### src/rtl/hd44780_pkg.sv
// Shared definitions for the HD44780 reader/writer: state encoding, busy-flag
// position and default bus timing (in clk cycles).
package hd44780_pkg;

    typedef enum logic [2:0] {
        ST_IDLE,
        ST_SETUP,
        ST_EHIGH,
        ST_EHOLD,
        ST_GAP,
        ST_DONE
    } state_e;

    localparam int BF_BIT = 7;

    localparam int DEF_SETUP_CYC = 2;
    localparam int DEF_EPW_CYC   = 12;
    localparam int DEF_HOLD_CYC  = 2;
    localparam int DEF_GAP_CYC   = 25;
    localparam int DEF_POLL_MAX  = 255;

    function automatic int max4(input int a, input int b, input int c, input int d);
        int m;
        m = a;
        if (b > m) m = b;
        if (c > m) m = c;
        if (d > m) m = d;
        return m;
    endfunction

endpackage

### src/rtl/hd44780_delay.sv
// Loadable down-counter; done_o is high once the loaded count has run out.
// Loading N-1 makes done_o appear on the Nth cycle after the load edge.
module hd44780_delay
    import hd44780_pkg::*;
#(
    parameter int W = 4
) (
    input  logic         clk_i,
    input  logic         rst_i,
    input  logic         load_i,
    input  logic [W-1:0] load_val_i,
    output logic         done_o
);

    logic [W-1:0] count_q;

    always_ff @(posedge clk_i or posedge rst_i) begin
        if (rst_i) begin
            count_q <= '0;
        end else if (load_i) begin
            count_q <= load_val_i;
        end else if (count_q != '0) begin
            count_q <= count_q - 1'b1;
        end
    end

    assign done_o = (count_q == '0);

endmodule

### src/rtl/hd44780_reader.sv
// HD44780 read engine: busy-flag polling and data reads over an 8-bit bus,
// or a 4-bit bus (two E pulses per byte) when HD44780_NIBBLE_MODE_EN is defined.
module hd44780_reader
    import hd44780_pkg::*;
#(
    parameter int SETUP_CYC = DEF_SETUP_CYC,
    parameter int EPW_CYC   = DEF_EPW_CYC,
    parameter int HOLD_CYC  = DEF_HOLD_CYC,
    parameter int GAP_CYC   = DEF_GAP_CYC,
    parameter int POLL_MAX  = DEF_POLL_MAX
) (
    input  logic       clk,
    input  logic       rst,
    input  logic       req_valid,
    output logic       req_ready,
    input  logic       req_rs,
    input  logic       req_poll,
    output logic       rsp_valid,
    output logic [7:0] rsp_data,
    output logic       rsp_timeout,
    output logic       lcd_rs,
    output logic       lcd_rw,
    output logic       lcd_e,
    input  logic [7:0] lcd_db_in,
    output logic       lcd_db_oe
);

    localparam int CW = $clog2(max4(SETUP_CYC, EPW_CYC, HOLD_CYC, GAP_CYC)) + 1;
    localparam logic [CW-1:0] SETUP_LD = CW'(SETUP_CYC - 1);
    localparam logic [CW-1:0] EPW_LD   = CW'(EPW_CYC - 1);
    localparam logic [CW-1:0] HOLD_LD  = CW'(HOLD_CYC - 1);
    localparam logic [CW-1:0] GAP_LD   = CW'(GAP_CYC - 1);
    localparam logic [15:0]   POLL_LIM = 16'(POLL_MAX);

    state_e        state_q, state_d;
    logic          req_ready_q, rsp_valid_q, rsp_timeout_q;
    logic [7:0]    rsp_data_q, byte_q;
    logic          lcd_rs_q, lcd_rw_q, lcd_e_q;
    logic          poll_q;
    logic [15:0]   reads_q;
    logic          accept, last_pulse;
    logic          dly_load, dly_done;
    logic [CW-1:0] dly_val;

`ifdef HD44780_NIBBLE_MODE_EN
    logic       nib_q;  // high while the second (low-nibble) pulse of a byte is in progress
    logic [3:0] db_low_unused;
    assign db_low_unused = lcd_db_in[3:0];
    assign last_pulse    = nib_q;
`else
    assign last_pulse = 1'b1;
`endif

    assign accept = req_valid && req_ready_q;

    always_comb begin
        state_d = state_q;
        case (state_q)
            ST_IDLE:  if (accept) state_d = ST_SETUP;
            ST_SETUP: if (dly_done) state_d = ST_EHIGH;
            ST_EHIGH: if (dly_done) state_d = ST_EHOLD;
            ST_EHOLD: begin
                if (dly_done) begin
                    if (!last_pulse || (poll_q && byte_q[BF_BIT] && reads_q < POLL_LIM))
                        state_d = ST_GAP;
                    else
                        state_d = ST_DONE;
                end
            end
            ST_GAP:   if (dly_done) state_d = ST_EHIGH;
            ST_DONE:  state_d = ST_IDLE;
            default:  state_d = ST_IDLE;
        endcase
    end

    // Every timed state is entered from a different state, so a state change reloads the timer.
    always_comb begin
        dly_val = '0;
        case (state_d)
            ST_SETUP: dly_val = SETUP_LD;
            ST_EHIGH: dly_val = EPW_LD;
            ST_EHOLD: dly_val = HOLD_LD;
            ST_GAP:   dly_val = GAP_LD;
            default:  dly_val = '0;
        endcase
        dly_load = (state_d != state_q) && (state_d != ST_IDLE) && (state_d != ST_DONE);
    end

    hd44780_delay #(.W(CW)) u_delay (
        .clk_i      (clk),
        .rst_i      (rst),
        .load_i     (dly_load),
        .load_val_i (dly_val),
        .done_o     (dly_done)
    );

    always_ff @(posedge clk or posedge rst) begin
        if (rst) begin
            state_q       <= ST_IDLE;
            req_ready_q   <= 1'b0;
            rsp_valid_q   <= 1'b0;
            rsp_timeout_q <= 1'b0;
            rsp_data_q    <= 8'h00;
            byte_q        <= 8'h00;
            lcd_rs_q      <= 1'b0;
            lcd_rw_q      <= 1'b0;
            lcd_e_q       <= 1'b0;
            poll_q        <= 1'b0;
            reads_q       <= 16'd0;
`ifdef HD44780_NIBBLE_MODE_EN
            nib_q         <= 1'b0;
`endif
        end else begin
            state_q     <= state_d;
            req_ready_q <= (state_d == ST_IDLE);
            lcd_e_q     <= (state_d == ST_EHIGH);
            rsp_valid_q <= 1'b0;
            case (state_q)
                ST_IDLE: begin
                    if (accept) begin
                        lcd_rs_q <= req_rs;
                        lcd_rw_q <= 1'b1;
                        poll_q   <= req_poll && !req_rs;
                        reads_q  <= 16'd0;
`ifdef HD44780_NIBBLE_MODE_EN
                        nib_q    <= 1'b0;
`endif
                    end
                end
                ST_EHIGH: begin
                    if (dly_done) begin
`ifdef HD44780_NIBBLE_MODE_EN
                        if (nib_q) begin
                            byte_q[3:0] <= lcd_db_in[7:4];
                            reads_q     <= reads_q + 16'd1;
                        end else begin
                            byte_q[7:4] <= lcd_db_in[7:4];
                        end
`else
                        byte_q  <= lcd_db_in;
                        reads_q <= reads_q + 16'd1;
`endif
                    end
                end
                ST_EHOLD: begin
`ifdef HD44780_NIBBLE_MODE_EN
                    if (dly_done) nib_q <= !nib_q;
`endif
                end
                ST_DONE: begin
                    rsp_valid_q   <= 1'b1;
                    rsp_data_q    <= byte_q;
                    rsp_timeout_q <= poll_q && byte_q[BF_BIT];
                    lcd_rs_q      <= 1'b0;
                    lcd_rw_q      <= 1'b0;
                end
                default: ;
            endcase
        end
    end

    assign req_ready   = req_ready_q;
    assign rsp_valid   = rsp_valid_q;
    assign rsp_data    = rsp_data_q;
    assign rsp_timeout = rsp_timeout_q;
    assign lcd_rs      = lcd_rs_q;
    assign lcd_rw      = lcd_rw_q;
    assign lcd_e       = lcd_e_q;
    assign lcd_db_oe   = 1'b0;

endmodule

### config.mk
export PLATFORM = asap7
export DESIGN_NAME = hd44780_reader
export DESIGN_NICKNAME = d
export VERILOG_FILES = /design/src/rtl/hd44780_pkg.sv /design/src/rtl/hd44780_delay.sv /design/src/rtl/hd44780_reader.sv
export SDC_FILE = /design/constraint.sdc
export NUM_CORES = 1
export LEC_CHECK = 0
export ABC_AREA = 1
export ABC_CLOCK_PERIOD_IN_PS = 291
export BUFFER_PORTS_ARGS = -buffer_cell BUFx2_ASAP7_75t_R
export CAP_MARGIN = 20
export CORE_MARGIN = 2
export CORE_UTILIZATION = 25
export CORNER = TC
export DETAILED_ROUTE_END_ITERATION = 7
export GPL_TIMING_DRIVEN = 0
export PLACE_DENSITY = 0.49
export SYNTH_ARGS = -nofsm -noshare
export SYNTH_HDL_FRONTEND = slang
export SYNTH_SLANG_ARGS = --single-unit
### constraint.sdc
# times in ps, capacitances in fF
create_clock -name clk -period 291 [get_ports clk]
set_input_delay 0 -clock clk [delete_from_list [all_inputs] [get_ports clk]]
set_output_delay 0 -clock clk [all_outputs]
set_load 1 [all_outputs]
### asap7_excerpts/config.mk
# Excerpt of asap7/config.mk
# The design's config.mk overrides what is set with ?=.
export DONT_USE_CELLS          = *x1p*_ASAP7* *xp*_ASAP7*
export DONT_USE_CELLS          += SDF* ICG*
export IO_PLACER_H             ?= M4
export IO_PLACER_V             ?= M5
export MIN_ROUTING_LAYER       ?= M2
export MIN_CLK_ROUTING_LAYER   ?= M4
export MAX_ROUTING_LAYER       ?= M7
### asap7_excerpts/tech.lef
# Excerpt of asap7/lef/asap7_tech_1x_201209.lef
LAYER M2
  TYPE ROUTING ;
  DIRECTION HORIZONTAL ;
  WIDTH 0.018 ;
  PITCH 0.045 0.036 ;
END M2
LAYER M3
  TYPE ROUTING ;
  DIRECTION VERTICAL ;
  PITCH 0.036 ;
  WIDTH 0.018 ;
END M3
LAYER M4
  TYPE ROUTING ;
  DIRECTION HORIZONTAL ;
  PITCH 0.048 ;
  WIDTH 0.024 ;
END M4
LAYER M5
  TYPE ROUTING ;
  DIRECTION VERTICAL ;
  PITCH 0.048 ;
  WIDTH 0.024 ;
END M5
LAYER M6
  TYPE ROUTING ;
  DIRECTION HORIZONTAL ;
  PITCH 0.064 ;
  WIDTH 0.032 ;
END M6
LAYER M7
  TYPE ROUTING ;
  DIRECTION VERTICAL ;
  PITCH 0.064 ;
  WIDTH 0.032 ;
  TYPE ROUTING ;
  DIRECTION VERTICAL ;
END M7
# Excerpt of asap7/lef/asap7sc7p5t_28_R_1x_220121a.lef
SITE asap7sc7p5t
  CLASS CORE ;
  SIZE 0.054 BY 0.270 ;
END asap7sc7p5t
### asap7_excerpts/setRC.tcl
# Excerpt of asap7/setRC.tcl
# kohm/um and fF/um, for estimates until the routed wires are extracted.
set_layer_rc -layer M2 -resistance 4.62311E-02 -capacitance 1.84542E-01
set_layer_rc -layer M3 -resistance 3.63251E-02 -capacitance 1.53955E-01
set_layer_rc -layer M4 -resistance 2.03083E-02 -capacitance 1.89434E-01
set_layer_rc -layer M5 -resistance 1.93005E-02 -capacitance 1.71593E-01
set_layer_rc -layer M6 -resistance 1.18619E-02 -capacitance 1.76146E-01
set_layer_rc -layer M7 -resistance 1.25311E-02 -capacitance 1.47030E-01
set_wire_rc -signal -resistance 3.23151E-02 -capacitance 1.73323E-01
set_wire_rc -clock -resistance 5.13971E-02 -capacitance 1.44549E-01
### asap7_excerpts/cells.lib
/* Excerpt of the cell library that the flow read, with its values unchanged. It holds, for a
   selection of cell families, the type with the most instances after synthesis of run 1. Some cells
   of the worst setup path after synthesis of run 1 are included. Some of that path's arcs have
   their delay table, in full. Where several tables fit an arc's edges, the slowest sets its delay;
   tables that set no delay on this path are left out. Units and nominal conditions, the same in
   each file, are given once. Other cells, attributes and tables are omitted. */
/* asap7/lib/NLDM/asap7sc7p5t_AO_RVT_TT_nldm_211120.lib.gz */
library (asap7sc7p5t_AO_RVT_TT_nldm_211120) {
  delay_model : table_lookup;
  capacitive_load_unit (1,ff);
  leakage_power_unit : "1pW";
  time_unit : "1ps";
  voltage_unit : "1V";
  input_threshold_pct_fall : 50;
  input_threshold_pct_rise : 50;
  nom_temperature : 25;
  nom_voltage : 0.7;
  output_threshold_pct_fall : 50;
  output_threshold_pct_rise : 50;
  slew_lower_threshold_pct_fall : 10;
  slew_lower_threshold_pct_rise : 10;
  slew_upper_threshold_pct_fall : 90;
  slew_upper_threshold_pct_rise : 90;
  operating_conditions (PVT_0P7V_25C) {
    process : 1;
    temperature : 25;
    voltage : 0.7;
  }
  lu_table_template (delay_template_7x7_x1) {
    variable_1 : input_net_transition;
    variable_2 : total_output_net_capacitance;
  }
  cell (AO21x1_ASAP7_75t_R) {
    area : 0.08748;
    leakage_power () {
      value : 121.333;
    }
    pin (Y) {
      direction : output;
      function : "(A1 * A2) + (B)";
    }
    pin (A1) {
      direction : input;
      capacitance : 0.556025;
    }
    pin (A2) {
      direction : input;
      capacitance : 0.57002;
    }
    pin (B) {
      direction : input;
      capacitance : 0.570737;
    }
  }
  cell (AOI21x1_ASAP7_75t_R) {
    area : 0.11664;
    pin (Y) {
      direction : output;
      function : "(!A1 * !B) + (!A2 * !B)";
      timing () {
        related_pin : "B";
        timing_sense : negative_unate;
        timing_type : combinational;
        when : "(A1 * !A2)";
        cell_rise (delay_template_7x7_x1) {
          index_1 ("5, 10, 20, 40, 80, 160, 320");
          index_2 ("0.36, 0.72, 1.44, 2.88, 5.76, 11.52, 23.04");
          values ( \
            "8.80199, 10.2761, 13.1697, 18.8431, 30.0584, 52.3643, 96.8933", \
            "10.3047, 11.7541, 14.7002, 20.4118, 31.6265, 53.9589, 98.4339", \
            "13.0771, 14.8806, 17.9231, 23.5692, 34.8207, 57.2122, 101.641", \
            "16.8376, 19.17, 23.2923, 30.0869, 41.5055, 63.7484, 108.211", \
            "21.7051, 24.8988, 30.3837, 39.5375, 54.1464, 77.5279, 121.396", \
            "28.1571, 32.4026, 39.7459, 52.1511, 71.3536, 102.296, 149.052", \
            "36.7224, 42.3474, 52.0501, 68.4358, 94.4841, 135.466, 197.9" \
          );
        }
      }
    }
    pin (A1) {
      direction : input;
      capacitance : 1.11252;
    }
    pin (A2) {
      direction : input;
      capacitance : 0.963289;
    }
    pin (B) {
      direction : input;
      capacitance : 1.13437;
    }
  }
}
/* asap7/lib/NLDM/asap7sc7p5t_INVBUF_RVT_TT_nldm_220122.lib.gz */
library (asap7sc7p5t_INVBUF_RVT_TT_nldm_211120) {
  cell (INVx1_ASAP7_75t_R) {
    area : 0.04374;
    leakage_power () {
      value : 51.1588;
    }
    pin (Y) {
      direction : output;
      function : "!A";
    }
    pin (A) {
      direction : input;
      capacitance : 0.619928;
    }
  }
}
/* asap7/lib/NLDM/asap7sc7p5t_OA_RVT_TT_nldm_211120.lib.gz */
library (asap7sc7p5t_OA_RVT_TT_nldm_211120) {
  lu_table_template (delay_template_7x7_x1) {
    variable_1 : input_net_transition;
    variable_2 : total_output_net_capacitance;
  }
  cell (OAI21x1_ASAP7_75t_R) {
    area : 0.11664;
    pin (Y) {
      direction : output;
      function : "(!A1 * !A2) + (!B)";
      timing () {
        related_pin : "A2";
        timing_sense : negative_unate;
        timing_type : combinational;
        cell_fall (delay_template_7x7_x1) {
          index_1 ("5, 10, 20, 40, 80, 160, 320");
          index_2 ("0.72, 1.44, 2.88, 5.76, 11.52, 23.04, 46.08");
          values ( \
            "7.93771, 10.0274, 14.1564, 22.3488, 38.6922, 71.3622, 136.674", \
            "9.15038, 11.2579, 15.4091, 23.6117, 39.9646, 72.624, 137.934", \
            "11.1191, 13.4981, 17.8524, 26.0543, 42.4635, 75.1129, 140.378", \
            "14.0621, 16.9359, 21.9755, 30.9006, 47.2554, 79.7916, 145.194", \
            "17.9028, 21.7487, 28.0838, 38.6772, 56.7831, 89.4328, 155.082", \
            "22.6691, 27.8013, 36.4449, 50.1675, 72.1214, 108.749, 174.267", \
            "28.2211, 35.3071, 47.0391, 65.5644, 94.2023, 138.655, 212.516" \
          );
        }
      }
    }
    pin (A1) {
      direction : input;
      capacitance : 1.1124;
    }
    pin (A2) {
      direction : input;
      capacitance : 0.952497;
    }
    pin (B) {
      direction : input;
      capacitance : 1.25069;
    }
  }
}
/* asap7/lib/NLDM/asap7sc7p5t_SEQ_RVT_TT_nldm_220123.lib */
library (asap7sc7p5t_SEQ_RVT_TT_nldm_220123) {
  cell (DFFASRHQNx1_ASAP7_75t_R) {
    area : 0.37908;
    leakage_power () {
      value : 288.555;
    }
    pin (QN) {
      direction : output;
      function : "IQN";
    }
    pin (CLK) {
      direction : input;
      capacitance : 0.462899;
    }
    pin (D) {
      direction : input;
      capacitance : 0.561679;
    }
    pin (RESETN) {
      direction : input;
      capacitance : 0.73979;
    }
    pin (SETN) {
      direction : input;
      capacitance : 1.07945;
    }
    ff (IQN,IQNN) {
      clear : "!SETN";
      clocked_on : "CLK";
      next_state : "!D";
      preset : "!RESETN";
    }
  }
}
/* asap7/lib/NLDM/asap7sc7p5t_SIMPLE_RVT_TT_nldm_211120.lib.gz */
library (asap7sc7p5t_SIMPLE_RVT_TT_nldm_211120) {
  cell (NOR2x1_ASAP7_75t_R) {
    area : 0.08748;
    leakage_power () {
      value : 82.0628;
    }
    pin (Y) {
      direction : output;
      function : "(!A * !B)";
    }
    pin (A) {
      direction : input;
      capacitance : 1.00136;
    }
    pin (B) {
      direction : input;
      capacitance : 1.01718;
    }
  }
}
Yosys cells after proc, flatten, opt, wreduce, memory -nomap -nowiden --
Index checks and enable logic that the tools add are counted.
Cells by class: add/sub/neg operators 2, eq/ne operators 13, reduce and logical (&&, ||, !) cells 21, div/mod/pow operators 0, $lt $le $gt $ge 1, muxes and demuxes 17, $mul 0, bitwise gates (word level) 0, shifts and indexed selects 0
Operators with widths (count):
- two-way mux 16 bit | 2
- one-hot mux 16 bit (2 select lines) | 1
- adder 16 x 1 -> 16 bit (second input constant) | 1
- < comparator 16 x 8 -> 1 bit (second input constant) | 1
- one-hot mux 5 bit (3 select lines) | 1
- equality test 3 x 2 -> 1 bit (second input constant) | 4
- two-way mux 3 bit | 4
- two-way mux 6 bit | 2
- one-hot mux 3 bit (4 select lines) | 1
- equality test 3 bit (second input constant) | 3
- equality test 3 x 1 -> 1 bit (second input constant) | 2
- logical AND 1 bit | 6
- zero test 3 bit | 2
- zero test 6 bit | 1
- AND reduction 2 bit | 3
- nonzero test 2 bit | 3
- nonzero test 6 bit | 1
- subtractor 6 x 1 -> 6 bit (second input constant) | 1
- two-way mux 1 bit | 4
- inequality test 2 bit (second input constant) | 2
- one-hot mux 1 bit (2 select lines) | 2
- OR reduction 2 bit | 2
- inequality test 3 bit | 1
- inequality test 3 bit (second input constant) | 1
- other kinds (3) | 3
Word-level totals: latch bits 0, output and inout port bits 15, memories kept 0, ROM bits 0, register bits after elaboration 48, bits in writable memories 0, word-level logic and storage cells 66

Longest topological paths before layout --
Gate-level depths: netlist of run 1.
word-level depth 9, depth in mapped cells 12, gate-level depth less buffers 11

Cells and area by module --
Synthesis of run 1 repeated with hierarchy kept, for this count alone.
Second synthesis, totals: cells, all modules 274, area, all modules 37.864 um2
Modules (own cells, without submodules):
- hd44780_reader | times used 1, area an instance 32.149 um2, cells each 234
- hd44780_delay | times used 1, area an instance 5.715 um2, cells each 40

Worst setup path after synthesis of run 1 --
No wires, ideal clock.
kind reg-to-reg, start register u_delay.count_q[0], end register u_delay.count_q[1], path slack -18.4 ps, path buffers 0, arrival 284.3 ps, cell stages (with the launch flop) 10, cells stage by stage DFFASRHQNx1 NAND2x2 NOR2x2 NAND2x2 OAI21x1 NOR2x2 NAND3x2 NAND2x2 AOI21x1 AOI21x1
Between the ends: longest elaborated chain between the ends 7, elaborated cells between the ends (all ways) 21, those cells by class 1 x add/sub; 6 x eq/ne; 7 x mux; 7 x reduce/logical
Ends and longest elaborated chain:
- from (decl) | RTL line hd44780_delay.sv:15 | logic [W-1:0] count_q;
- from (signal assigned) | RTL line hd44780_delay.sv:21 | count_q <= load_val_i;
- from (signal assigned) | RTL line hd44780_delay.sv:23 | count_q <= count_q - 1'b1;
- zero test 6 bit | RTL line hd44780_delay.sv:27 | assign done_o = (count_q == '0);
- two-way mux 3 bit, on equally long branches
- one-hot mux 3 bit (4 select lines) | RTL line hd44780_reader.sv:58 | case (state_q)
- equality test 3 x 2 -> 1 bit (tied with other cells) | RTL line hd44780_reader.sv:79 | case (state_d)
- OR reduction 2 bit (no line) / logical AND 1 bit (equally long branches)
- one-hot mux 5 bit (3 select lines) / logical AND 1 bit (equally long branches) | RTL line hd44780_reader.sv:79, hd44780_reader.sv:86
- two-way mux 6 bit / nonzero test 2 bit (equally long branches)
Several ways; a longest one is shown, not always the timed one. The select of a mux whose other input is x is not followed. A chain may end at the register's enable or synchronous reset.

Worst setup path in the final report of run 1 --
start register state_q[0], end register u_delay.count_q[2]
Between the ends: longest elaborated chain between the ends 7, elaborated cells between the ends (all ways) 18, those cells by class 6 x eq/ne; 6 x mux; 6 x reduce/logical
Ends and longest elaborated chain:
- from (decl) | RTL line hd44780_reader.sv:35 | state_e state_q, state_d;
- from (signal assigned) | RTL line hd44780_reader.sv:114 | state_q <= state_d;
- equality test 3 bit / equality test 3 x 1 -> 1 bit (equally long branches) | RTL line hd44780_reader.sv:58
- OR reduction 2 bit (no line)
- one-hot mux 3 bit (4 select lines) * | RTL line hd44780_reader.sv:58
- named net state_d[2] | RTL line hd44780_reader.sv:35
- inequality test 3 bit / nonzero test 3 bit (equally long branches) | RTL line hd44780_reader.sv:86 | dly_load = (state_d != state_q) && (state_d != ST_IDLE) && (state_d != ST_DONE);
- logical AND 1 bit | RTL line hd44780_reader.sv:86
- logical AND 1 bit * | RTL line hd44780_reader.sv:86
- two-way mux 6 bit / nonzero test 2 bit (equally long branches)
Mark *: on every way through the listed nets, which the timed path passes. The rest lies on a longest branch.

Cells and area after synthesis of run 1, for the excerpt's cell types --
Instances and area:
- DFFASRHQNx1 | count 48, area 18.196 um2
- NOR2x1 | count 42, area 3.674 um2
- INVx1 | count 39, area 1.706 um2
- AO21x1 | count 24, area 2.100 um2
- AOI21x1 | count 18, area 2.100 um2
- OAI21x1 | count 12, area 1.400 um2
- other types (25) | count 97, area 10.396 um2
- all cells | count 280, area 39.570 um2

Worst setup path after synthesis of run 1, arc by arc --
No wires, ideal clock.
Launch: kind reg-to-reg, launch clock arrival 0.0 ps
Arcs:
- DFFASRHQNx1 | pins CLK -> QN, edge in and out rise -> fall, slew at the input 0.0 ps, load 3.77 fF, arc delay 69.7 ps, output arrival 69.7 ps
- NAND2x2 | pins A -> Y, edge in and out fall -> rise, slew at the input 43.8 ps, load 5.62 fF, arc delay 32.9 ps, output arrival 102.5 ps
- NOR2x2 | pins A -> Y, edge in and out rise -> fall, slew at the input 37.9 ps, load 5.48 fF, arc delay 26.7 ps, output arrival 129.2 ps
- NAND2x2 | pins B -> Y, edge in and out fall -> rise, slew at the input 29.4 ps, load 7.82 fF, arc delay 30.4 ps, output arrival 159.7 ps
- OAI21x1 | pins A2 -> Y, edge in and out rise -> fall, slew at the input 42.0 ps, load 5.10 fF, arc delay 29.2 ps, output arrival 188.9 ps
- NOR2x2 | pins A -> Y, edge in and out fall -> rise, slew at the input 39.8 ps, load 3.22 fF, arc delay 21.1 ps, output arrival 210.0 ps
- NAND3x2 | pins A -> Y, edge in and out rise -> fall, slew at the input 23.2 ps, load 4.01 fF, arc delay 16.1 ps, output arrival 226.1 ps
- NAND2x2 | pins B -> Y, edge in and out fall -> rise, slew at the input 22.1 ps, load 5.31 fF, arc delay 22.6 ps, output arrival 248.7 ps
- AOI21x1 | pins A1 -> Y, edge in and out rise -> fall, slew at the input 32.2 ps, load 2.26 fF, arc delay 20.6 ps, output arrival 269.3 ps
- AOI21x1 | pins B -> Y, edge in and out fall -> rise, slew at the input 24.3 ps, load 0.56 fF, arc delay 15.0 ps, output arrival 284.3 ps
End of the path: arrival 284.3 ps, required time 265.9 ps, path slack -18.4 ps

==> flow_summary.ini, run 1 <==
[clock_tree]
clock_latency_ps = 59
cts_sinks = 48
cts_tree = built
cts_buffers = 5
clk_path_buf_depth = 2
h-tree-depth = 2
root_buffer = BUFx4
clkSlewWorstSetupHoldPaths_ps = 29

[global_routing]
grt_pass1_wl_um = 1309
use_m4 = 0.007579
use_m3 = 0.07322
grtUsagem2 = 0.08016
track_usage = 0.03605
overflow = 0
busiest_layer = M2
first_global_vias = 2679
grt_max_degree = 30

[drt]
initialDrtViolationCount = 81
drtPass1Iterations = 3
route.vias.total = 2711
post-route-drc-count = 0
antenna_left = 0
viasPerCell = 5.224
wl_um = 770
wire_per_inst_um = 1.484

[die]
io-pin-count = 28
die_w_um = 16.58
coreArea_um2 = 155.6
start_util = 0.2543
dieHeight_um = 16.58
dieArea_um2 = 274.9
row_count = 46

[critical_path]
cp_common_cell = NAND2x2
crit_path_max_fanout = 6
cp-end-kind = flop
max_stage_delay_ps = 64
critPathKind = reg -> reg
start_kind = flop
crit_required_ps = 334
arrival_ps = 343
crit_slowest_cell = DFFASRHQNx1
crit_chain = BUFx6f, INVx3, AND3x1, INVx1, NAND2x1, NAND3x1, INVx2, NAND2x2, NAND2x2, AND2x4

[finish]
area_growth_pct = 34.56
fin_area_um2 = 53.25
final_cells = 519
nets = 439
fin_util = 0.3422
layout-drive-gt1-share = 0.3630
antenna_cells = 0
fillCellCount = 767

[power_and_ir_drop]
power.density_nw_per_um2 = 19520
p_leak_uw = 0.03814
peakVddDrop_v = 0.003711

[timing]
finalWorstSetupSlack_ps = -8.250
tightest_slew_ps = 80.93
maxSlewViolCount = 0
finalSetupViolations = 7
fmax_mhz = 3342
period_minus_slack_ps = 299.2
rsz0062_at_grt = true
finalCritPeriodShare = 1.028
hold_viol = 0
timing.clock.skew_ps = 4.190
slew_headroom = 0.7471

[placed_design]
numPlacedInstances = 447
hpwl_um = 537.9
place_ws_ps = -40.75
io_buffers = 26
gp_congestion = 0.5289
place_area_um2 = 46.82

[status]
status = finished with violations
failed_checks = setup timing

[synth]
synthCells = 280
synth_fa_ha_area_frac = 0
synth_comb_area_leader = simple AND/OR/NAND/NOR gates
ys_seq_area_frac = 0.4598
yosys.cell_count.top_type = DFFASRHQNx1
synth-xor-area-share = 0.008106
synth_top_cell_area_share = 0.4598
yosys_most_used_dff = DFFASRHQNx1
synth-compound-area-share = 0.1584
yosysWarnings = 1
yosys.area_share.simple = 0.2907
ys_types = 31
synthTopCellsByArea = DFFASRHQNx1 (46%), NOR2x1 (9.3%), AO21x1 (5.3%)
synth_area_um2 = 39.57
yosys.area.top_type = DFFASRHQNx1
synth.top_cells.by_count = DFFASRHQNx1 (48), NOR2x1 (42), INVx1 (39)
synth_area_per_cell_um2 = 0.1413
synth_seq_cells = 48
async_flop_share = 1.000

[job]
maxCapViolations = 0

[min_path]
hold_class = in -> async
-- repair_timing --
item	4_1_cts	5_1_grt
pin swaps	22	21
setup buffers	26	6
resized for setup	8	4
hold endpoints to repair	58	0
setup endpoints to repair	29	25
hold buffers	33	0
-- metal layers --
layer	up-vias	wire (um)
M1	1114	-
M2	1487	320
M3	85	381
M4	25	35
M5	0	33
M6	0	0
M7	-	0
-- worst paths after layout --
check	startpoint	to	slack [ps]	depth (start not counted)
max	state_q[0]$_DFF_PP0_	u_delay.count_q[2]$_DFFE_PP0P_	-8	10
min	rst	u_delay.count_q[1]$_DFFE_PP0P_	6	6
max reg2reg	state_q[0]$_DFF_PP0_	u_delay.count_q[2]$_DFFE_PP0P_	-8	10
min reg2reg	rsp_data[3]$_DFFE_PP0P_	rsp_data[3]$_DFFE_PP0P_	68	2
max in group asynchronous	rst	reads_q[12]$_DFFE_PP0P_	231	7
min in group clk	lcd_db_in[7]	byte_q[7]$_DFFE_PP0P_	7	5
-- through the flow --
step / hold slack, ps / TNS (ps) / total power, uW
finish: 6.215 / -37.09 / 1039
global route: 5.285 / -171.8 / 1087
CTS: 5.168 / -62.95 / 1037
detailed placement: 24.99 / -639.2 / 860.4
global placement: 24.81 / -630.2 / 855.1
floorplan: 7.898 / -76.17 / 783.9
-- worst max-delay path: cells and delay by family, from the launching register on --
family	cells	cell delay (ps)
and+or+nand+nor	6	134
DFF	1	64
buffers and inverters	4	83
-- cell families after synthesis --
kind of cell | Yosys count
buffers and inverters | 57
and+or+nand+nor | 111
xor gates and xnor gates | 2
DFF | 48
other | 2
AOI/OAI and AO/OA | 60
-- power breakdown --
group	leakage (uW)	total [uW]	internal, uW	switching (uW)
clock network	0.00104	114	46.5	67.6
logic	0.0290	555	259	296
registers	0.00808	370	301	68.7
-- final cells by class --
type | instances | area (um2) | area share
multi-input cells | 173 | 18.27 | 0.3431
flip-flops and latches | 48 | 18.20 | 0.3417
tie cells | 49 | 2.143 | 0.04025
well taps | 92 | 2.683 | 0.05038
clock buffers | 6 | 0.6853 | 0.01287
repair buffers | 93 | 7.800 | 0.1465
clock inverters | 2 | 0.1750 | 0.003286
plain buffers | 7 | 0.8019 | 0.01506
inverters | 49 | 2.493 | 0.04682
-- state kept, by name, indices dropped and copies added, names as in the netlist --
name	count
lcd_rs	1
poll_q	1
rsp_data	8
rsp_valid	1
rsp_timeout	1
req_ready	1
lcd_e	1
reads_q	16
byte_q	8
state_q	3
u_delay.count_q	6
lcd_rw	1
-- cell usage in the layout (no fill, tap or decap), types with 6 or more instances in the layout --
| cell | netlist | layout |
|---|---|---|
| NAND2x1 | 22 | 21 |
| TIEHIx1 | 1 | 48 |
| DFFASRHQNx1 | 48 | 48 |
| INVx1 | 39 | 32 |
| AOI21x1 | 18 | 18 |
| OAI21x1 | 12 | 12 |
| NAND2x2 | 8 | 9 |
| OR3x1 | 9 | 9 |
| INVx2 | 7 | 12 |
| BUFx2 | 4 | 62 |
| AO21x1 | 24 | 24 |
| NOR2x1 | 42 | 40 |
| BUFx3 | 0 | 30 |
| BUFx6f | 3 | 6 |
| AND3x1 | 13 | 13 |
Note: power is estimated with default switching activity, not from simulation.
==> run 2: changes to the inputs <==
--- a/config.mk
+++ b/config.mk
@@ -6,15 +6,17 @@
 export NUM_CORES = 1
 export LEC_CHECK = 0
 export ABC_AREA = 1
-export ABC_CLOCK_PERIOD_IN_PS = 291
 export BUFFER_PORTS_ARGS = -buffer_cell BUFx2_ASAP7_75t_R
 export CAP_MARGIN = 20
+export CELL_PAD_IN_SITES_DETAIL_PLACEMENT = 0
+export CELL_PAD_IN_SITES_GLOBAL_PLACEMENT = 1
+export CORE_ASPECT_RATIO = 0.9
 export CORE_MARGIN = 2
 export CORE_UTILIZATION = 25
 export CORNER = TC
 export DETAILED_ROUTE_END_ITERATION = 7
 export GPL_TIMING_DRIVEN = 0
-export PLACE_DENSITY = 0.49
+export PLACE_DENSITY = 0.56
 export SYNTH_ARGS = -nofsm -noshare
 export SYNTH_HDL_FRONTEND = slang
 export SYNTH_SLANG_ARGS = --single-unit
==> flow_summary.ini, run 2 (synthesis gave the netlist of run 1 again) <==
[status]
status = finished with violations
failed_checks = setup timing

[min_path]
hold_class = in -> reg

[global_routing]
track_usage = 0.03552
first_global_vias = 2628
grt_max_degree = 29
overflow = 0
grt_pass1_wl_um = 1271

[timing]
finalWorstSetupSlack_ps = -7.805
finalCritPeriodShare = 1.027
rsz0062_at_grt = true
period_minus_slack_ps = 298.8
setup_tns_ps = -42.71
timing.clock.skew_ps = 4.264
tightest_slew_ps = 92.87
finalSetupViolations = 10
fmax_mhz = 3347
hold_viol = 0
slew_headroom = 0.7098
maxSlewViolCount = 0

[clock_tree]
cts_sinks = 48
root_buffer = BUFx4
cts_tree = built
cts_buffers = 5
clk_path_buf_depth = 2
clock_latency_ps = 59
clkSlewWorstSetupHoldPaths_ps = 30
h-tree-depth = 2

[drt]
m3_wirelength_um = 371
top_layer = M5
viasPerCell = 5.318
wl_m4_um = 33
initialDrtViolationCount = 57
wl_m2_um = 331
wl_um = 768
drtPass1Iterations = 2
route.vias.total = 2723
post-route-drc-count = 0
wire_per_inst_um = 1.500
antenna_left = 0

[critical_path]
crit_path_max_fanout = 6
start_kind = flop
path_buf_inv = 2
crit_chain = NAND2x2, NOR3x2, AOI21x1, NOR2x1, INVx2, OR3x1, INVx2, AND3x1, NOR2x1
arrival_ps = 342
cp-end-kind = flop
crit_slowest_cell = DFFASRHQNx1
crit_required_ps = 334
cp_top_family = simple AND/OR/NAND/NOR gates
max_stage_delay_ps = 76
rrSetupSlack_ps = -8
critPathKind = reg -> reg

[die]
row_count = 43
coreArea_um2 = 153.0
dieHeight_um = 15.94
die_w_um = 17.26
dieArea_um2 = 275.1
start_util = 0.2587
io-pin-count = 28

[power_and_ir_drop]
p_total_uw = 1047
peakVddDrop_v = 0.005694
power.density_nw_per_um2 = 19790
p_leak_uw = 0.03816

[placed_design]
io_buffers = 26
gp_congestion = 0.5044
hpwl_um = 549.3
place_ws_ps = -43.44

[finish]
fillCellCount = 777
largest_reg_flops = 16
fin_util = 0.3458
multi_input_area_um2 = 18.27
top_register = reads_q
ff_latch_area_um2 = 18.20
antenna_cells = 0
layout-drive-gt1-share = 0.3545
layout_commonest_cell = BUFx2
area_growth_pct = 33.68
most-common-layout-cells = BUFx2 (63), DFFASRHQNx1 (48), TIEHIx1 (48)
nets = 438

[job]
maxCapViolations = 0
-- run 2: path summary, 6_finish.rpt --
path | startpoint | endpoint | cells after the start
min in group asynchronous | rst | u_delay.count_q[1]$_DFFE_PP0P_ | 6
worst min-delay path | lcd_db_in[6] | byte_q[6]$_DFFE_PP0P_ | 5
worst max-delay path | u_delay.count_q[2]$_DFFE_PP0P_ | reads_q[14]$_DFFE_PP0P_ | 9
worst max register to register | u_delay.count_q[2]$_DFFE_PP0P_ | reads_q[14]$_DFFE_PP0P_ | 9
max in group asynchronous | rst | reads_q[10]$_DFFE_PP0P_ | 6
worst min register to register | poll_q$_DFFE_PP0P_ | poll_q$_DFFE_PP0P_ | 1
-- run 2: metrics by stage --
stage	cell area [um2]	hold WS, ps	std cells
after floorplan	41.64	7.898	327
after global placement	46.04	24.77	439
after detailed placement	46.38	24.95	440
after CTS	52.39	5.240	508
after global routing	52.90	4.414	512
final	52.90	6.716	512
-- run 2: final cells by class --
type                            count  area share
Inverter                           49     0.04658
Buffer                              8     0.01792
Clock inverter                      2    0.003032
Tie cell                           49     0.04052
Tap cell                           86     0.04741
Sequential cell                    48      0.3440
Multi-Input combinational cell    173      0.3454
Timing Repair Buffer               91      0.1417
Clock buffer                        6     0.01351
-- run 2: what timing repair did --
| action | CTS | global route |
|---|---|---|
| hold buffers | 34 | 0 |
| resized for setup | 8 | 5 |
| pin swaps | 18 | 15 |
| endpoints found under the hold margin | 30 | 0 |
| setup endpoints to repair | 29 | 36 |
| setup buffers | 26 | 4 |
-- run 2: power by group --
| group | internal (uW) | leakage (uW) | switching [uW] |
|---|---|---|---|
| registers | 301 | 0.00808 | 69.3 |
| clock network | 48.8 | 0.00108 | 67.6 |
| logic | 266 | 0.0290 | 294 |
-- run 2: routing by layer --
metal  global-route usage  vias up
M7                      0        -
M6                      0        0
M2                0.07945     1507
M1                      -     1112
M4                0.01169       26
M3                0.07170       78
M5               0.009558        0
-- run 2: worst register-to-register path, delay by kind of cell (launching register included) --
kind | cells | stage delay (ps)
compound gates | 1 | 42
flops | 1 | 76
buf+inv | 2 | 31
simple gates | 6 | 135
==> run 3: changes to the inputs <==
--- a/config.mk
+++ b/config.mk
@@ -5,7 +5,6 @@
 export SDC_FILE = /design/constraint.sdc
 export NUM_CORES = 1
 export LEC_CHECK = 0
-export ABC_AREA = 1
 export BUFFER_PORTS_ARGS = -buffer_cell BUFx2_ASAP7_75t_R
 export CAP_MARGIN = 20
 export CELL_PAD_IN_SITES_DETAIL_PLACEMENT = 0
@@ -16,7 +15,7 @@
 export CORNER = TC
 export DETAILED_ROUTE_END_ITERATION = 7
 export GPL_TIMING_DRIVEN = 0
-export PLACE_DENSITY = 0.56
+export PLACE_DENSITY = 0.55
 export SYNTH_ARGS = -nofsm -noshare
 export SYNTH_HDL_FRONTEND = slang
 export SYNTH_SLANG_ARGS = --single-unit
==> constraint.sdc (replaced) <==
# times in ps, capacitances in fF
create_clock -name clk -period 291 [get_ports clk]
set_input_delay 29.1 -clock clk [delete_from_list [all_inputs] [get_ports clk]]
set_output_delay 29.1 -clock clk [all_outputs]
set_load 1 [all_outputs]
==> flow_summary.ini, run 3 <==
[finish]
ff_latch_area_um2 = 18.20
largest_reg_flops = 16
fin_area_um2 = 45.53
antenna_cells = 0
most-common-layout-cells = DFFASRHQNx1 (48), TIEHIx1 (48), BUFx2 (45)
final_cells = 429
nets = 359
layout-drive-gt1-share = 0.3862
fillCellCount = 690
area_growth_pct = 28.41
multi_input_area_um2 = 14.80
top_register = reads_q

[power_and_ir_drop]
peakVddDrop_v = 0.003039
p_leak_uw = 0.03287
p_total_uw = 739.2
power.density_nw_per_um2 = 16230

[synth]
ys_types = 34
yosys_most_used_dff = DFFASRHQNx1
synthTopCellsByArea = DFFASRHQNx1 (51%), NAND2x1 (5.9%), OA21x2 (4.6%)
synth_area_per_cell_um2 = 0.1528
ys_seq_area_frac = 0.5132
synth_top_cell_area_share = 0.5132
yosys.cell_count.top_type = DFFASRHQNx1
yosys.area.top_type = DFFASRHQNx1
async_flop_share = 1.000
synth-compound-area-share = 0.1316
synth_area_um2 = 35.46
yosysWarnings = 1
synth.top_cells.by_count = DFFASRHQNx1 (48), INVx1 (28), NAND2x1 (24)
yosys.area_share.simple = 0.2364
synthCells = 232
synth-xor-area-share = 0.04523
synth_fa_ha_area_frac = 0.003701
synth_comb_area_leader = simple AND/OR/NAND/NOR gates
synth_seq_cells = 48

[critical_path]
start_kind = flop
cp_top_family = simple AND/OR/NAND/NOR gates
r2r-end = reads_q[12]$_DFFE_PP0P_
cp-startpoint = state_q[1]$_DFF_PP0_
critPathKind = reg -> reg
cp-end-kind = flop
rrSetupSlack_ps = -22
crit_required_ps = 337
crit_path_max_fanout = 4
path_depth = 6
crit_slowest_cell = DFFASRHQNx1
arrival_ps = 358
max_stage_delay_ps = 73
crit_chain = BUFx3, OR5x1, AO21x2, OR4x1, XOR2x2, AND2x4
r2r-start = state_q[1]$_DFF_PP0_
reg2regPathDepth = 6
critPathCapture = reads_q[12]$_DFFE_PP0P_
path_buf_inv = 1

[placed_design]
gp_congestion = 0.5079
hpwl_um = 484.2
place_area_um2 = 42.09
numPlacedInstances = 388
io_buffers = 26

[timing]
timing.clock.skew_ps = 4.877
fmax_mhz = 3197
hold_slack_ps = 4.508
tightest_slew_ps = 135.6
finalSetupViolations = 15
finalCritPeriodShare = 1.075
finalWorstSetupSlack_ps = -21.80
maxSlewViolCount = 0
setup_tns_ps = -107.9
slew_headroom = 0.5762
rsz0062_at_grt = true
period_minus_slack_ps = 312.8
hold_viol = 0

[clock_tree]
cts_buffers = 5
clk_path_buf_depth = 2
clkSlewWorstSetupHoldPaths_ps = 31
h-tree-depth = 2
cts_sinks = 48
root_buffer = BUFx4
clock_latency_ps = 61
cts_tree = built

[drt]
route.vias.total = 2364
drtPass1Iterations = 2
viasPerCell = 5.510
antenna_left = 0
initialDrtViolationCount = 40
wl_um = 706
wire_per_inst_um = 1.646
post-route-drc-count = 0

[global_routing]
grt_max_degree = 29
grt_pass1_wl_um = 1156
first_global_vias = 2273
track_usage = 0.03559
overflow = 0

[min_path]
hold_start = lcd_db_in[7]
hold_class = in -> reg

[die]
die_w_um = 16.55
row_count = 41
start_util = 0.2568
coreArea_um2 = 138.1
io-pin-count = 28
dieArea_um2 = 253.2
dieHeight_um = 15.30

[job]
maxCapViolations = 0

[status]
status = finished with violations
failed_checks = setup timing
## run 3: worst min-delay path by stage
| stage | cells past startpoint | end | slack (ps) |
|---|---|---|---|
| 5_1_grt | 3 | byte_q[7]$_DFFE_PP0P_ | 0.9 |
| 6_report | 3 | byte_q[7]$_DFFE_PP0P_ | 5 |
| 3_5_place_dp | 2 | lcd_rs$_DFFE_PP0P_ | 56 |
| 3_3_place_gp | 2 | lcd_rs$_DFFE_PP0P_ | 56 |
| 2_1_floorplan | 1 | lcd_rs$_DFFE_PP0P_ | 37 |
| 4_1_cts | 3 | byte_q[6]$_DFFE_PP0P_ | 1 |
## run 3: final cells by class
cell class              instances  area share
clock inverters                 3    0.006084
repair buffers                 63      0.1121
multi-input cells             141      0.3250
plain buffers                   9     0.01761
tie cells                      49     0.04707
inverters                      29     0.02882
clock buffers                   5     0.01121
flip-flops and latches         48      0.3996
well taps                      82     0.05251
## run 3: per-stage QoR
| step | util | setup WS (ps) |
|---|---|---|
| global placement | 0.3028 | -38.12 |
| global route | 0.3297 | -28.27 |
| floorplan | - | -24.39 |
| CTS | 0.3285 | -22.35 |
| finish | 0.3297 | -21.80 |
| detailed placement | 0.3048 | -36.66 |
## run 3: layer usage
metal / global-route usage / routed length [um]
M6: 0 / 0
M3: 0.06890 / 333
M2: 0.08088 / 319
M5: 0.01103 / 22
M4: 0.01278 / 31
M7: 0 / 0
## run 3: logic make-up (layout without fill, tap and decap cells)
| group | Yosys count | after routing |
|---|---|---|
| other | 2 | 49 |
| AND/OR/NAND/NOR | 87 | 87 |
| adder cells (fa/ha/maj) | 1 | 1 |
| buffers and inverters | 41 | 109 |
| AO/OA/AOI/OAI | 43 | 43 |
| XOR/XNOR | 10 | 10 |
| flip-flops | 48 | 48 |
## run 3: repair_timing
item | in CTS | in global routing
setup buffers | 20 | 2
gates resized for setup | 1 | 1
setup endpoints to repair | 15 | 27
pin swaps | 14 | 7
hold buffers | 11 | 3
endpoints found under the hold margin | 37 | 3
## run 3: worst reg2reg max path: stages, from the launching register on
cell	delay [ps]
DFFASRHQNx1	73
BUFx3	29
OR5x1	59
AO21x2	36
OR4x1	45
XOR2x2	39
AND2x4	18
## run 3: power breakdown
| part | internal, uW | switching, uW |
|---|---|---|
| logic | 190 | 142 |
| clock network | 37.3 | 71.5 |
| registers | 252 | 46.1 |
| total | 480 | 259 |
